File: src/rtl/axil_membus_pkg.sv
// axil_membus_pkg: state encoding and response codes shared by the AXI4-Lite to memory-bus bridge
package axil_membus_pkg;
    typedef logic [2:0] state_t;
    localparam state_t IDLE    = 3'd0;
    localparam state_t WR_STB  = 3'd1;
    localparam state_t WR_WAIT = 3'd2;
    localparam state_t WR_RESP = 3'd3;
    localparam state_t RD_STB  = 3'd4;
    localparam state_t RD_WAIT = 3'd5;
    localparam state_t RD_RESP = 3'd6;
    localparam logic [1:0] RESP_OKAY = 2'b00;
    localparam logic [1:0] RESP_SLVERR = 2'b10;
    localparam logic [31:0] DEAD_RDATA = 32'h0;
endpackage

File: src/rtl/axil_membus_timeout.sv
// axil_membus_timeout: loadable down-counter bounding how long the bridge waits for done
module axil_membus_timeout #(
    parameter int TIMEOUT = 255
) (
    input  logic clk,
    input  logic rst_n,
    input  logic clear,
    input  logic load,
    input  logic enable,
    output logic expired
);
    localparam int W = $clog2(TIMEOUT + 1);
    logic [W-1:0] cnt;
    always_ff @(posedge clk) begin
        if (!rst_n || clear) cnt <= '0;
        else if (load) cnt <= W'(TIMEOUT);
        else if (enable && cnt != '0) cnt <= cnt - 1'b1;
    end
    assign expired = cnt == '0;
endmodule

File: src/rtl/axil_membus_bridge.sv
// axil_membus_bridge: AXI4-Lite slave driving a single-strobe Rd/Wr memory bus, one access at a time
module axil_membus_bridge
    import axil_membus_pkg::*;
#(
    parameter int ADDR_W = 20,
    parameter int TIMEOUT = 255
) (
    input  logic              clk,
    input  logic              rst_n,
    input  logic [ADDR_W-1:0] s_awaddr,
    input  logic              s_awvalid,
    output logic              s_awready,
    input  logic [31:0]       s_wdata,
    input  logic [3:0]        s_wstrb,
    input  logic              s_wvalid,
    output logic              s_wready,
    output logic [1:0]        s_bresp,
    output logic              s_bvalid,
    input  logic              s_bready,
    input  logic [ADDR_W-1:0] s_araddr,
    input  logic              s_arvalid,
    output logic              s_arready,
    output logic [31:0]       s_rdata,
    output logic [1:0]        s_rresp,
    output logic              s_rvalid,
    input  logic              s_rready,
    output logic [ADDR_W-3:0] m_addr,
    output logic [31:0]       m_wr_data,
    output logic              m_rd_mem,
    output logic              m_wr_mem,
    input  logic [31:0]       m_rd_data,
    input  logic              m_rd_done,
    input  logic              m_wr_done,
    input  logic              m_rd_error,
    input  logic              m_wr_error
);
    state_t state, next;
    logic aw_held, w_held, ar_held, last_wr, expired;
    logic [ADDR_W-3:0] aw_addr, ar_addr;
    logic [31:0] w_data;
    logic [3:0] w_strb;
    logic unused_bits;
    assign unused_bits = ^{s_awaddr[1:0], s_araddr[1:0]};
    wire aw_hs = s_awvalid && s_awready;
    wire w_hs = s_wvalid && s_wready;
    wire ar_hs = s_arvalid && s_arready;
    wire aw_n = aw_held || aw_hs;
    wire w_n = w_held || w_hs;
    wire ar_n = ar_held || ar_hs;
    wire idle = state == IDLE;
    // On a collision the side not served last goes first
    wire pick_wr = idle && aw_n && w_n && (!ar_n || !last_wr);
    wire pick_rd = idle && ar_n && !pick_wr;
    wire [ADDR_W-3:0] a_w = aw_held ? aw_addr : s_awaddr[ADDR_W-1:2];
    wire [ADDR_W-3:0] a_r = ar_held ? ar_addr : s_araddr[ADDR_W-1:2];
    wire [31:0] d_w = w_held ? w_data : s_wdata;
    wire strb_ok = (w_held ? w_strb : s_wstrb) == 4'hF;
    wire aw_held_n = aw_n && !pick_wr;
    wire w_held_n = w_n && !pick_wr;
    wire ar_held_n = ar_n && !pick_rd;
    wire wr_end = state == WR_WAIT && (m_wr_done || expired);
    wire rd_end = state == RD_WAIT && (m_rd_done || expired);
    always_comb begin
        next = state;
        case (state)
            IDLE:    next = pick_wr ? (strb_ok ? WR_STB : WR_RESP) : pick_rd ? RD_STB : IDLE;
            WR_STB:  next = WR_WAIT;
            WR_WAIT: next = wr_end ? WR_RESP : WR_WAIT;
            WR_RESP: next = s_bready ? IDLE : WR_RESP;
            RD_STB:  next = RD_WAIT;
            RD_WAIT: next = rd_end ? RD_RESP : RD_WAIT;
            RD_RESP: next = s_rready ? IDLE : RD_RESP;
            default: next = IDLE;
        endcase
    end
    always_ff @(posedge clk) begin
        if (!rst_n) begin
            state <= IDLE;
            {aw_held, w_held, ar_held} <= '0;
            {s_awready, s_wready, s_arready} <= '0;
            last_wr <= 1'b1;
            aw_addr <= '0;
            ar_addr <= '0;
            w_data <= '0;
            w_strb <= '0;
            m_addr <= '0;
            m_wr_data <= '0;
            s_bresp <= RESP_OKAY;
            s_rresp <= RESP_OKAY;
            s_rdata <= '0;
        end else begin
            state <= next;
            aw_held <= aw_held_n;
            w_held <= w_held_n;
            ar_held <= ar_held_n;
            s_awready <= next == IDLE && !aw_held_n;
            s_wready <= next == IDLE && !w_held_n;
            s_arready <= next == IDLE && !ar_held_n;
            if (aw_hs) aw_addr <= s_awaddr[ADDR_W-1:2];
            if (ar_hs) ar_addr <= s_araddr[ADDR_W-1:2];
            if (w_hs) begin
                w_data <= s_wdata;
                w_strb <= s_wstrb;
            end
            if (pick_wr) begin
                last_wr <= 1'b1;
                s_bresp <= strb_ok ? RESP_OKAY : RESP_SLVERR;
            end
            if (pick_wr && strb_ok) begin
                m_addr <= a_w;
                m_wr_data <= d_w;
            end
            if (pick_rd) begin
                last_wr <= 1'b0;
                m_addr <= a_r;
            end
            if (wr_end) s_bresp <= (m_wr_done && !m_wr_error) ? RESP_OKAY : RESP_SLVERR;
            if (rd_end) begin
                s_rresp <= (m_rd_done && !m_rd_error) ? RESP_OKAY : RESP_SLVERR;
                s_rdata <= m_rd_done ? m_rd_data : DEAD_RDATA;
            end
        end
    end
    assign s_bvalid = state == WR_RESP;
    assign s_rvalid = state == RD_RESP;
    assign m_wr_mem = state == WR_STB;
    assign m_rd_mem = state == RD_STB;
    axil_membus_timeout #(.TIMEOUT(TIMEOUT)) u_timeout (
        .clk(clk),
        .rst_n(rst_n),
        .clear(idle),
        .load(state == WR_STB || state == RD_STB),
        .enable(state == WR_WAIT || state == RD_WAIT),
        .expired(expired)
    );
endmodule
File: config.mk
export PLATFORM = ihp-sg13g2
export DESIGN_NAME = axil_membus_bridge
export DESIGN_NICKNAME = d
export VERILOG_FILES = /design/src/rtl/axil_membus_pkg.sv /design/src/rtl/axil_membus_timeout.sv /design/src/rtl/axil_membus_bridge.sv
export SDC_FILE = /design/constraint.sdc
export NUM_CORES = 1
export LEC_CHECK = 0
export ABC_CLOCK_PERIOD_IN_PS = 1400
export BUFFER_PORTS_ARGS = -buffer_cell sg13g2_buf_2
export CORE_ASPECT_RATIO = 1.1
export CORE_MARGIN = 24
export CORE_UTILIZATION = 40
export DETAILED_ROUTE_END_ITERATION = 16
export HOLD_SLACK_MARGIN = 0.1
export SKIP_LAST_GASP = 1
export SLEW_MARGIN = 20
export SYNTH_ARGS = -nofsm -noshare
export SYNTH_HDL_FRONTEND = slang
export SYNTH_SLANG_ARGS = --single-unit
File: constraint.sdc
create_clock -name clk -period 1.4 [get_ports clk]
set_input_delay 0.42 -clock clk [delete_from_list [all_inputs] [get_ports clk]]
set_output_delay 0.42 -clock clk [all_outputs]
set_load 0.02 [all_outputs]
File: ihp-sg13g2_excerpts/config.mk
# Excerpt of ihp-sg13g2/config.mk
# The design's config.mk overrides what is set with ?=.
export DONT_USE_CELLS += \
sg13g2_lgcp_1 \
sg13g2_sighold \
sg13g2_slgcp_1 \
sg13g2_dfrbp_2
export IO_PLACER_V ?= Metal2
export IO_PLACER_H ?= Metal3
export MIN_ROUTING_LAYER    ?= Metal2
export MAX_ROUTING_LAYER    ?= Metal5
File: ihp-sg13g2_excerpts/tech.lef
# Excerpt of ihp-sg13g2/lef/sg13g2_tech.lef
LAYER Metal2
  TYPE ROUTING ;
  DIRECTION VERTICAL ;
  PITCH 0.48 ;
  WIDTH 0.20 ;
END Metal2
LAYER Metal3
  TYPE ROUTING ;
  DIRECTION HORIZONTAL ;
  PITCH 0.42 ;
  WIDTH 0.20 ;
END Metal3
LAYER Metal4
  TYPE ROUTING ;
  DIRECTION VERTICAL ;
  PITCH 0.48 ;
  WIDTH 0.20 ;
END Metal4
LAYER Metal5
  TYPE ROUTING ;
  DIRECTION HORIZONTAL ;
  PITCH 0.42 ;
  WIDTH 0.20 ;
END Metal5
# Excerpt of ihp-sg13g2/lef/sg13g2_stdcell.lef
SITE CoreSite
  CLASS CORE ;
  SIZE 0.48 BY 3.78 ;
END CoreSite
File: ihp-sg13g2_excerpts/setRC.tcl
# Excerpt of ihp-sg13g2/setRC.tcl
# kohm/um and pF/um, for estimates until the routed wires are extracted.
set_layer_rc -layer Metal2 -resistance 2.53519E-03 -capacitance 1.69121E-04
set_layer_rc -layer Metal3 -resistance 1.54329E-03 -capacitance 1.82832E-04
set_layer_rc -layer Metal4 -resistance 6.31424E-04 -capacitance 1.66454E-04
set_layer_rc -layer Metal5 -resistance 6.84051E-04 -capacitance 8.57431E-05
set_wire_rc -signal -resistance 2.07259E-03 -capacitance 1.73072E-04
set_wire_rc -clock -resistance 2.48603E-03 -capacitance 1.44812E-04
File: ihp-sg13g2_excerpts/cells.lib
/* An excerpt, not the whole library; the values are those that the flow read. It holds, for a
   selection of cell families, the type with the most instances after synthesis of the first run. It
   also covers part of the worst setup path after layout of the first run. Delay tables are given
   for some arcs of that path. Everything else is left out. */
/* ihp-sg13g2/lib/sg13g2_stdcell_typ_1p20V_25C.lib */
library (sg13g2_stdcell_typ_1p20V_25C) {
  delay_model : table_lookup;
  capacitive_load_unit (1,pf);
  leakage_power_unit : "1pW";
  time_unit : "1ns";
  voltage_unit : "1V";
  nom_temperature : 25;
  nom_voltage : 1.2;
  operating_conditions (sg13g2_stdcell_typ_1p20V_25C) {
    process : 1;
    temperature : 25;
    voltage : 1.2;
  }
  lu_table_template (TIMING_DELAY_7x7ds1) {
    variable_1 : input_net_transition;
    variable_2 : total_output_net_capacitance;
  }
  cell (sg13g2_a21oi_1) {
    area : 9.072;
    cell_leakage_power : 114.477;
    pin (Y) {
      direction : "output";
      function : "!((A1*A2)+B1)";
    }
    pin (A1) {
      direction : "input";
      capacitance : 0.00301392;
    }
    pin (A2) {
      direction : "input";
      capacitance : 0.00304949;
    }
    pin (B1) {
      direction : "input";
      capacitance : 0.00287829;
    }
  }
  cell (sg13g2_buf_8) {
    area : 23.5872;
    pin (X) {
      direction : "output";
      function : "A";
      timing () {
        related_pin : "A";
        timing_sense : positive_unate;
        timing_type : combinational;
        cell_rise (TIMING_DELAY_7x7ds1) {
          index_1 ("0.0186, 0.0966, 0.174, 0.3294, 0.6408, 1.263, 2.5074");
          index_2 ("0.001, 0.1872, 0.312, 0.5184, 0.864, 1.44, 2.4");
          values ( \
            "0.0558704, 0.128711, 0.172578, 0.244419, 0.365035, 0.565099, 0.898737", \
            "0.0936785, 0.167695, 0.211413, 0.283443, 0.403843, 0.604508, 0.938082", \
            "0.118276, 0.194256, 0.23788, 0.309986, 0.430223, 0.630608, 0.964049", \
            "0.153844, 0.234287, 0.277558, 0.348997, 0.468887, 0.668695, 1.00243", \
            "0.202884, 0.292883, 0.335451, 0.406911, 0.526009, 0.725633, 1.05896", \
            "0.269509, 0.377137, 0.419155, 0.489546, 0.608051, 0.806617, 1.13888", \
            "0.359444, 0.487487, 0.536873, 0.606497, 0.725066, 0.923544, 1.25452" \
          );
        }
      }
    }
    pin (A) {
      direction : "input";
      capacitance : 0.00856578;
    }
  }
  cell (sg13g2_dfrbpq_1) {
    area : 48.9888;
    cell_leakage_power : 510.516;
    pin (Q) {
      direction : "output";
      function : "IQ";
    }
    pin (CLK) {
      direction : "input";
      capacitance : 0.00276968;
    }
    pin (D) {
      direction : "input";
      capacitance : 0.00141962;
    }
    pin (RESET_B) {
      direction : "input";
      capacitance : 0.00508666;
    }
    ff (IQ,IQN) {
      clear : "RESET_B'";
      clocked_on : "CLK";
      next_state : "D";
    }
  }
  cell (sg13g2_dfrbpq_2) {
    area : 50.8032;
    pin (Q) {
      direction : "output";
      function : "IQ";
      timing () {
        related_pin : "CLK";
        timing_sense : non_unate;
        timing_type : rising_edge;
        cell_fall (TIMING_DELAY_7x7ds1) {
          index_1 ("0.0186, 0.0966, 0.174, 0.3294, 0.6408, 1.263, 2.5074");
          index_2 ("0.001, 0.0468, 0.078, 0.1296, 0.216, 0.36, 0.6");
          values ( \
            "0.166796, 0.229169, 0.264228, 0.321604, 0.417295, 0.576601, 0.841756", \
            "0.204373, 0.266674, 0.301771, 0.359087, 0.454836, 0.614001, 0.879566", \
            "0.229688, 0.291984, 0.327085, 0.384473, 0.480137, 0.639458, 0.904642", \
            "0.266348, 0.328652, 0.363775, 0.42114, 0.516847, 0.676008, 0.941281", \
            "0.317347, 0.379652, 0.414753, 0.472102, 0.567793, 0.727, 0.992259", \
            "0.386113, 0.448498, 0.483598, 0.540978, 0.636648, 0.795895, 1.06114", \
            "0.47277, 0.535037, 0.570129, 0.627507, 0.723248, 0.882508, 1.14765" \
          );
        }
      }
    }
    pin (CLK) {
      direction : "input";
      capacitance : 0.00277906;
    }
    pin (D) {
      direction : "input";
      capacitance : 0.00142328;
    }
    pin (RESET_B) {
      direction : "input";
      capacitance : 0.00513072;
    }
    ff (IQ,IQN) {
      clear : "RESET_B'";
      clocked_on : "CLK";
      next_state : "D";
    }
  }
  cell (sg13g2_mux2_1) {
    area : 18.144;
    cell_leakage_power : 246.339;
    pin (X) {
      direction : "output";
      function : "(!S*A0)+(S*A1)";
    }
    pin (A0) {
      direction : "input";
      capacitance : 0.00278055;
    }
    pin (A1) {
      direction : "input";
      capacitance : 0.00288461;
    }
    pin (S) {
      direction : "input";
      capacitance : 0.00505031;
    }
  }
  cell (sg13g2_nand2_1) {
    area : 7.2576;
    cell_leakage_power : 81.2456;
    pin (Y) {
      direction : "output";
      function : "!(A*B)";
    }
    pin (A) {
      direction : "input";
      capacitance : 0.00288593;
    }
    pin (B) {
      direction : "input";
      capacitance : 0.00297812;
    }
  }
  cell (sg13g2_nor2_1) {
    area : 7.2576;
    cell_leakage_power : 82.9235;
    pin (Y) {
      direction : "output";
      function : "!(A+B)";
    }
    pin (A) {
      direction : "input";
      capacitance : 0.00304068;
    }
    pin (B) {
      direction : "input";
      capacitance : 0.00291906;
    }
  }
}
---- The excerpt's cells in the synthesized netlist of the first run ----
instances and area
  cell type         number  area of all instances (sq um)
  dfrbpq_1          174     8524.1
  nand2_1           116     841.9
  a21oi_1           107     970.7
  nor2_1            102     740.3
  mux2_1            69      1251.9
  buf_8             15      353.8
  other types (30)  280     2732.3
  all cells         863     15414.9

---- Cell delays on the worst setup path of the routed design of the first run ----
With extracted wires. A load is pins plus wire; the timer also models wire resistance, so a delay can differ from the table's value at that load.
start of the path
  path type ............................... register -> output
  clock arrival at the launching flip-flop .. 0.3699 ns
arc by arc
  cell type  timing arc  transitions   input wire delay (ns)  input slew (ns)  fanout  load (pF)  arc delay (ns)
  dfrbpq_2   CLK -> Q    rise -> fall  0.0000                 0.0263           2       0.0207     0.1972
  buf_8      A -> X      fall -> fall  0.0003                 0.0443           5       0.0378     0.0882
  buf_1      A -> X      fall -> fall  0.0003                 0.0294           1       0.0075     0.0732
  nor3_2     C -> Y      fall -> rise  0.0001                 0.0324           1       0.0103     0.0926
  buf_8      A -> X      rise -> rise  0.0001                 0.0982           1       0.0314     0.1060
at the end point
  arrival ................................. 0.9289 ns
  required time ........................... 0.9800 ns
  slack ................................... 0.0511 ns

==> results of run 1 <==
[cells in the final DEF (no fill, tap or decap), drive strengths merged]
cell	count
inv	27
nor2b	3
nand4	1
nand2	117
tiehi	174
and4	1
a21o	2
nand3b	2
dfrbpq	174
nand2b	1
nand3	54
xnor2	5
or2	2
and3	2
tielo	2
a221oi	2
mux2	69
nor2	103
or3	3
nor3	44
buf	394
and2	8
o21ai	11
nor4	5
a22oi	54
a21oi	108
[worst min path at each step]
| stage | start | end | slack (ns) | cells after the start |
|---|---|---|---|---|
| 6_report | rst_n | last_wr$_SDFFE_PN1P_ | 0.22 | 2 |
| 5_1_grt | s_araddr[11] | ar_addr[9]$_SDFFE_PN0P_ | 0.19 | 3 |
| 4_1_cts | s_wdata[29] | w_data[29]$_SDFFE_PN0P_ | 0.19 | 3 |
| 3_5_place_dp | aw_addr[12]$_SDFFE_PN0P_ | aw_addr[12]$_SDFFE_PN0P_ | 0.29 | 2 |
| 3_3_place_gp | aw_addr[0]$_SDFFE_PN0P_ | aw_addr[0]$_SDFFE_PN0P_ | 0.28 | 2 |
| 2_1_floorplan | w_strb[0]$_SDFFE_PN0P_ | w_strb[0]$_SDFFE_PN0P_ | 0.28 | 2 |
[cell families after synthesis]
group           Yosys count  share of synthesized area, %
flops                   174                          55.3
other cells               2                        0.0942
simple gates            346                          18.5
compound gates          177                          11.2
xor+xnor                  5                         0.471
mux                      69                          8.12
buf+inv                  90                          6.33
[sequential cells by signal, summed over array words and instances, names as in the netlist]
register	cells
s_rresp	1
w_data	32
last_wr	1
aw_addr	18
ar_addr	18
state	3
ar_held	1
s_arready	1
m_addr	18
w_held	1
u_timeout.cnt	8
s_rdata	32
w_strb	4
s_awready	1
s_wready	1
m_wr_data	32
s_bresp	1
aw_held	1
[final cells by class]
cell class	instances	area share, %
clock buffer	49	7.16
clock inverter	14	0.363
inverter	13	0.432
multi-input combinational	597	28.2
sequential	174	40.6
tie	176	6.08
timing repair buffer	345	17.1
[metal layers]
layer   routed length, µm  up-vias
Metal3              16500       66
Metal1                  -     3953
Metal4                276        0
Metal5                  0        -
Metal2              17900     3238
[through the flow]
step / cell area (µm²) / cells / utilization (%) / setup TNS (ns)
3_5_place_dp: 19200 / 1297 / 51.4 / -2.51
4_1_cts: 20900 / 1364 / 55.9 / 0
2_1_floorplan: 16700 / 1037 / - / 0
6_report: 21000 / 1368 / 56.1 / 0
5_1_grt: 21000 / 1368 / 56.1 / -0.0658
3_3_place_gp: 19200 / 1297 / 51.4 / -1.49
[critical path: stages, from the launching register on]
cell      delay [ns]
dfrbpq_2        0.20
buf_8           0.09
buf_1           0.07
nor3_2          0.09
buf_8           0.11
[repair_timing]
| item | in CTS | in global routing |
|---|---|---|
| resized for setup | 12 | 10 |
| hold endpoints to repair | 0 | 0 |
| endpoints found under the setup margin | 4 | 16 |
| pin swaps | 0 | 3 |
| gates cloned | 0 | 0 |
| hold buffers | 0 | 0 |
| setup buffers | 4 | 4 |
[Yosys cell counts]
| master | count |
|---|---|
| a21o_1 | 2 |
| a21oi_1 | 107 |
| a21oi_2 | 1 |
| a221oi_1 | 2 |
| a22oi_1 | 54 |
| and2_1 | 8 |
| and3_1 | 2 |
| and4_1 | 1 |
| buf_1 | 47 |
| buf_16 | 1 |
| buf_2 | 7 |
| buf_4 | 7 |
| buf_8 | 15 |
| dfrbpq_1 | 174 |
| inv_1 | 13 |
| mux2_1 | 69 |
| nand2_1 | 116 |
| nand2_2 | 1 |
| nand2b_1 | 1 |
| nand3_1 | 54 |
| nand3b_1 | 2 |
| nand4_1 | 1 |
| nor2_1 | 102 |
| nor2_2 | 1 |
| nor2b_1 | 2 |
| nor2b_2 | 1 |
| nor3_1 | 42 |
| nor3_2 | 2 |
| nor4_1 | 1 |
| nor4_2 | 4 |
| o21ai_1 | 11 |
| or2_1 | 2 |
| or3_1 | 3 |
| tiehi | 1 |
| tielo | 1 |
| xnor2_1 | 5 |
[report_power, final]
| part | switching (mW) | internal, mW |
|---|---|---|
| Combinational | 1.54 | 1.30 |
| Sequential | 0.193 | 7.42 |
| Clock | 1.64 | 3.42 |
==> results.md, run 1 <==
* Clock sinks at 174
* Busiest grt layer: Metal2
* Final antenna-violating net count at 0
* TritonCTS Buffers at 49
* Die footprint at 59,700 µm²
* CP endpoint: m_wr_mem
* Final count of negative-setup-slack endpoints at 0
* Sequential cell area at 8530 µm²
* VDD IR max at 0.0152 V
* CP Capture Type: output pin
* Critical Path Source: state[1]$_SDFF_PN0_
* Worst reg2reg startpoint: u_timeout.cnt[4]$_SDFFE_PP0P_
* Register-to-register setup slack at 0.13 ns
* Max Cap Violations at 0
* Total power at 15.5 mW
* Max-fanout violation count at 1
* H-tree depth at 5
* Ant. Diodes at 0
* Max Root-Sink Buffers at 3
* GR Metal4 Demand/Resource at 0%
* CTS root buf: buf_8
* Post-synth design cell area at 15,400 µm²
* Ys Warns at 1
* Initial Util at 41.2%
* Synth area leaders: dfrbpq_1 (55%), mux2_1 (8.1%), a21oi_1 (6.3%)
* Fraction of layout cells with a size suffix above 1 at 23.8%
* DR iter-0 viols at 300
* Die width at 235 µm
* Die height at 254 µm
* I/O pins at 212
* FILL cells at 2,082
* Failing checks: max-fanout violations
* Synth unique cells at 36
* Static Leak at 1150 nW
* Number of global-route vias before repair at 7,838
* Core area at 37,400 µm²
* Row cnt at 53
* Hold slack final at 0.221 ns
* Power per Cell Area at 739 nW/µm²
* DP HPWL at 27,600 µm
* Crit-path max FO at 5
* Via density at 5.30
* Mean routed wirelength per cell at 25.3 µm
* Final period utilization at 96.3%
* Clock-pin slew on the worst setup and hold paths at 0.03 ns
* Fmax at 0.741 GHz
* Status: finished, violations left
* Cell taking the most area after synthesis: dfrbpq_1
* Max Slew Vio Count at 0
* Syn_area_per_cell at 17.9 µm²
* Final hold vios at 0
* GR Util Metal2 at 18.0%
* Worst slack, placed at -0.0902 ns
* Critical path class: flop to output pin
* Data required, critical path at 0.98 ns
* Gate Count Post-Synth at 863
* Total Wirelength at 34,600 µm
* Worst-margin pin slew at 0.330 ns
* Crit path time final at 1.35 ns
* Worst slew margin at 86.8%
* Final nets at 1,475
* Layout area overhead at 36.2%
* Initial antenna violation count at 0
* First-pass GRT wire length at 53,100 µm
* GR Util All Layers at 7.71%
* DRC viols at 0
* Gpl congestion at 0.584
* R2r worst-path depth at 7
* Clk_skew at 0.00587 ns
* Final WS setup at 0.0511 ns
* Total congestion overflow at 0
* RSZ-0062 raised after global routing: true
* 1st-pass router iterations at 4
* Worst-Skew Late Latency at 0.37 ns
* Post-synth top area share at 55.3%
* Metal3 Usage GRT at 13.3%
* Port bufs at 205
* TritonCTS clock tree: done
* Area of the multi-input gates at 5930 µm²
* # Taps at 0
* R2R Path End: s_rdata[5]$_SDFFE_PN0P_
* Min-Delay Path Class: input pin to flop
* Worst endpoint data arrival time at 0.93 ns
* Pin count of the biggest net entering global routing at 17
* Via count at 7,257
* Sequential share of the synthesized area at 55.3%
* Synth Register Bits at 174
* CP Launch Type: flop
Power figures use the tool's default switching activity.
==> run 2, diff against run 1 <==
--- a/config.mk
+++ b/config.mk
@@ -5,7 +5,7 @@
 export SDC_FILE = /design/constraint.sdc
 export NUM_CORES = 1
 export LEC_CHECK = 0
-export ABC_CLOCK_PERIOD_IN_PS = 1400
+export ABC_CLOCK_PERIOD_IN_PS = 1600
 export BUFFER_PORTS_ARGS = -buffer_cell sg13g2_buf_2
 export CORE_ASPECT_RATIO = 1.1
 export CORE_MARGIN = 24
==> constraint.sdc (replaced) <==
create_clock -name clk -period 1.6 [get_ports clk]
set_input_delay 0.48 -clock clk [delete_from_list [all_inputs] [get_ports clk]]
set_output_delay 0.48 -clock clk [all_outputs]
set_load 0.02 [all_outputs]
==> results.md, run 2 (synthesized netlist as in run 1, its figures left out) <==
* DR WL Metal3 at 16,600 µm
* DP HPWL at 27,400 µm
* Crit-path max FO at 7
* Die height at 254 µm
* VDD IR max at 0.0133 V
* Final hold vios at 0
* Max-fanout violation count at 1
* DR iter-0 viols at 257
* Crit path time final at 1.51 ns
* R2r worst-path depth at 6
* Clock sinks at 174
* Worst slew margin at 85.6%
* Worst-Skew Late Latency at 0.37 ns
* Max Root-Sink Buffers at 3
* Register-to-register setup slack at 0.22 ns
* DP Cell Count at 1,277
* Ant. Diodes at 0
* First-pass GRT wire length at 52,600 µm
* Port bufs at 205
* CP Capture Type: output pin
* Worst reg2reg startpoint: w_held$_SDFF_PN0_
* Max Slew Vio Count at 0
* Final WS setup at 0.0916 ns
* Hold slack final at 0.276 ns
* Initial antenna violation count at 0
* Final antenna-violating net count at 0
* R2R Path End: m_wr_data[18]$_SDFFE_PN0P_
* Clock-pin slew on the worst setup and hold paths at 0.03 ns
* Initial Util at 41.2%
* Worst endpoint data arrival time at 1.03 ns
* GR Util All Layers at 7.64%
* Worst slack, placed at -0.0315 ns
* I/O pins at 212
* Count of buffer and inverter cells on the critical path at 3
* Total congestion overflow at 0
* Clk_skew at 0.00643 ns
* Number of global-route vias before repair at 7,698
* Hold Crit Depth at 2
* H-tree depth at 5
* 1st-pass router iterations at 5
* Largest registers: m_wr_data: 32 flops, s_rdata: 32 flops, w_data: 32 flops
* Fmax at 0.663 GHz
* Most common cell after layout, fill and taps aside: buf_2
* Most frequent cells in the layout: buf_2 (218), tiehi (174), dfrbpq_1 (173), nand2_1 (116), a21oi_1 (107)
* Core area at 37,400 µm²
* Total power at 13.3 mW
* Finished Layout Cells at 1,340
* Via count at 7,070
* Power per Cell Area at 655 nW/µm²
* Critical-path cell list: buf_8, inv_1, nor3_2, buf_2
* Max Cap Violations at 0
* Failing checks: max-fanout violations
* Data required, critical path at 1.12 ns
* CP max-delay cell: dfrbpq_2
* Static Leak at 1180 nW
* CTS root buf: buf_8
* Final count of negative-setup-slack endpoints at 0
* CP top delay family: buffers and inverters
* Status: finished, violations left
* Final period utilization at 94.3%
* Die width at 235 µm
* Worst-margin pin slew at 0.360 ns
* DRC viols at 0
* Total Wirelength at 34,300 µm
* DRT Metal2 WL at 17,500 µm
* Min-Delay Path Class: input pin to flop
* Row cnt at 53
* Layout area overhead at 31.8%
* TritonCTS clock tree: done
* Critical path class: flop to output pin
* Die footprint at 59,700 µm²
* Top Layer Used: Metal4
* Max stage delay on crit path at 0.23 ns
* WHS Endpoint: last_wr$_SDFFE_PN1P_
* Gpl congestion at 0.598
* Final nets at 1,447
* Fraction of layout cells with a size suffix above 1 at 22.0%
* TritonCTS Buffers at 49
* Hold path startpoint: rst_n
* Via density at 5.28
* Fin Setup TNS at 0 ns
* RSZ-0062 raised after global routing: true
* Mean routed wirelength per cell at 25.6 µm
* # Taps at 0
* CP Launch Type: flop
* Pin count of the biggest net entering global routing at 17
* Metal4 routed WL at 277 µm
run 2: changes by cell type in the layout (fill, tap and decap cells not counted), moves of 3 or more:
cell / change
buf_8: -15
buf_1: -7
buf_4: -7
inv_1: +3
buf_2: +5
buf_16: -4
run 2: how the worst max path moves through the flow:
stage,from,end,slack (ns),depth (start not counted)
floorplan,s_arvalid,m_addr[0]$_SDFFE_PN0P_,0.29,7
global placement,s_arvalid,m_wr_data[30]$_SDFFE_PN0P_,0.009,8
detailed placement,s_arvalid,m_wr_data[29]$_SDFFE_PN0P_,-0.03,8
CTS,state[2]$_SDFF_PN0_,s_rvalid,0.02,4
global route,state[2]$_SDFF_PN0_,s_rvalid,-0.01,4
finish,state[1]$_SDFF_PN0_,s_bvalid,0.09,4
run 2: metrics by stage:
stage | instance area [µm²] | util, %
floorplan | 16700 | -
global placement | 18700 | 50.0
detailed placement | 18700 | 50.0
CTS | 20300 | 54.2
global route | 20300 | 54.3
finish | 20300 | 54.3
run 2: routing by layer:
| layer | global-route usage [%] | up-vias |
|---|---|---|
| Metal1 | - | 3887 |
| Metal2 | 17.4 | 3121 |
| Metal3 | 13.4 | 62 |
| Metal4 | 0 | 0 |
| Metal5 | 0 | - |
run 2: report_power, final:
group,total [mW],internal (mW),switching [mW]
sequential,6.68,6.49,0.185
combinational,2.19,0.944,1.24
clock,4.44,2.99,1.45
total,13.3,10.4,2.87
run 2: repair_timing:
| action | 4_1_cts | 5_1_grt |
|---|---|---|
| setup endpoints to repair | 2 | 2 |
| setup buffers | 0 | 0 |
| gates resized for setup | 4 | 3 |
| hold buffers | 0 | 0 |
run 2: final cells by class:
cell class,count,area [µm²]
Clock buffer,49,1500
Clock inverter,14,76.2
Fill cell,2108,17100
Inverter,13,70.8
Multi-Input combinational cell,597,5910
Sequential cell,174,8530
Tie cell,176,1280
Timing Repair Buffer,317,2950
==> run 3, diff against run 2 <==
--- a/config.mk
+++ b/config.mk
@@ -6,11 +6,12 @@
 export NUM_CORES = 1
 export LEC_CHECK = 0
 export ABC_CLOCK_PERIOD_IN_PS = 1600
-export BUFFER_PORTS_ARGS = -buffer_cell sg13g2_buf_2
 export CORE_ASPECT_RATIO = 1.1
 export CORE_MARGIN = 24
 export CORE_UTILIZATION = 40
+export CTS_CLUSTER_SIZE = 5
 export DETAILED_ROUTE_END_ITERATION = 16
+export DONT_BUFFER_PORTS = 1
 export HOLD_SLACK_MARGIN = 0.1
 export SKIP_LAST_GASP = 1
 export SLEW_MARGIN = 20
==> results.md, run 3 (synthesized netlist as in run 1, its figures left out) <==
* FILL cells at 2,152
* Critical-path cell list: buf_2, inv_1, nor3_1, buf_2
* TritonCTS Buffers at 49
* Final antenna-violating net count at 0
* Max Root-Sink Buffers at 3
* Die footprint at 59,700 µm²
* Worst endpoint data arrival time at 1.04 ns
* VDD IR max at 0.00817 V
* CP Capture Type: output pin
* DRC viols at 0
* Die width at 235 µm
* DP Cell Count at 1,065
* Number of global-route vias before repair at 6,632
* I/O pins at 212
* Total congestion overflow at 0
* Clk_skew at 0.0107 ns
* Max-fanout violation count at 1
* Power per Cell Area at 713 nW/µm²
* Clock sinks at 174
* DR iter-0 viols at 269
* Row cnt at 53
* Layout area overhead at 18.4%
* Sequential cell area at 8530 µm²
* Fraction of layout cells with a size suffix above 1 at 7.27%
* Hold buffers post-CTS at 0
* Sw Share at 21.5%
* Cell repeated most along the worst path: buf_2
* Layout Utilization at 48.8%
* Crit path time final at 1.52 ns
* Combinational Power Share at 13.8%
* P_int at 10.2 mW
* RSZ-0062 raised after global routing: true
* Initial antenna violation count at 0
* Core area at 37,400 µm²
* Pin count of the biggest net entering global routing at 21
* Critical path class: flop to output pin
* Max stage delay on crit path at 0.23 ns
* Final WS setup at 0.0785 ns
* Via density at 5.78
* Clock-pin slew on the worst setup and hold paths at 0.03 ns
* Flop pwr share at 52.0%
* Initial Util at 41.2%
* Max Slew Vio Count at 0
* CTS root buf: buf_8
* Mean routed wirelength per cell at 28.9 µm
* Crit-path max FO at 6
* Total power at 13.0 mW
* Finished Layout Cells at 1,128
* Most frequent cells in the layout: tiehi (174), dfrbpq_1 (173), nand2_1 (116), a21oi_1 (107), nor2_1 (102)
* Count of buffer and inverter cells on the critical path at 3
* Min-Delay Path Class: input pin to flop
* Max Cap Violations at 0
* 1st-pass router iterations at 4
* Largest registers: m_wr_data: 32 flops, s_rdata: 32 flops, w_data: 32 flops
* Fmax at 0.657 GHz
* CP max-delay cell: dfrbpq_1
* Most common cell after layout, fill and taps aside: tiehi
* DP HPWL at 25,700 µm
* Clk pwr share at 34.1%
* Worst slack, placed at 0.0430 ns
* Hold slack final at 0.177 ns
* Area of the multi-input gates at 5910 µm²
* Total Wirelength at 32,600 µm
* Via count at 6,521
* Gpl congestion at 0.588
* Worst-Skew Late Latency at 0.38 ns
* Ant. Diodes at 0
* Failing checks: max-fanout violations
* Final count of negative-setup-slack endpoints at 0
* CP Launch Type: flop
* Status: finished, violations left
* Worst slew margin at 85.5%
* Data required, critical path at 1.12 ns
* # Taps at 0
* TritonCTS clock tree: done
* Final hold vios at 0
* Static Leak at 1290 nW
* Worst-margin pin slew at 0.363 ns
* Sw power at 2.79 mW
* CP top delay family: buffers and inverters
* GR Util All Layers at 7.19%
* H-tree depth at 5
* Final period utilization at 95.1%
* First-pass GRT wire length at 48,600 µm
* Die height at 254 µm
* Final nets at 1,235
* Port bufs at 0
[run 3: cell types whose count changed in the layout (fill, tap and decap cells not counted)]
cell	change
buf_1	+2
buf_8	-7
buf_2	-205
inv_2	+1
inv_1	-1
buf_16	-1
buf_4	-1
[run 3: worst paths after layout]
| kind | startpoint | endpoint | slack, ns | depth (start not counted) |
|---|---|---|---|---|
| setup reg to reg | w_held$_SDFF_PN0_ | m_addr[16]$_SDFFE_PN0P_ | 0.20 | 7 |
| hold / removal | rst_n | last_wr$_SDFFE_PN1P_ | 0.18 | 1 |
| setup / recovery | state[2]$_SDFF_PN0_ | s_rvalid | 0.08 | 4 |
| hold reg to reg | w_data[27]$_SDFFE_PN0P_ | w_data[27]$_SDFFE_PN0P_ | 0.29 | 2 |
[run 3: power by group through the flow]
stage | clock, mW | combinational [mW] | sequential, mW
final | 4.44 | 1.80 | 6.77
after global routing | 4.73 | 2.02 | 6.81
after CTS | 4.51 | 1.80 | 6.77
after detailed placement | 0 | 1.76 | 6.82
after global placement | 0 | 1.74 | 6.81
after floorplan | 0 | 1.42 | 6.75
[run 3: per-layer routing]
metal	wire [µm]	up-vias	global-route usage, %
Metal1	-	3467	-
Metal2	16200	2944	16.4
Metal3	15800	110	12.6
Metal4	597	0	0.0795
Metal5	0	-	0
[run 3: area by class of cell]
type	count	area share [%]
tie	176	7.00
clock buffer	49	8.24
timing repair buffer	105	4.83
sequential	174	46.7
clock inverter	14	0.418
multi-input combinational	597	32.4
inverter	13	0.398
[run 3: timing repair]
item                       in CTS  in global routing
cloned                          0                  0
resized for setup               5                  3
setup endpoints to repair       2                  2
setup buffers                   0                  0
pin swaps                       0                  0
[run 3: metrics by stage]
stage	area, µm²	setup TNS (ns)
2_1_floorplan	16700	0
3_3_place_gp	16600	0
3_5_place_dp	16600	0
4_1_cts	18200	0
5_1_grt	18200	-0.0232
6_report	18200	0
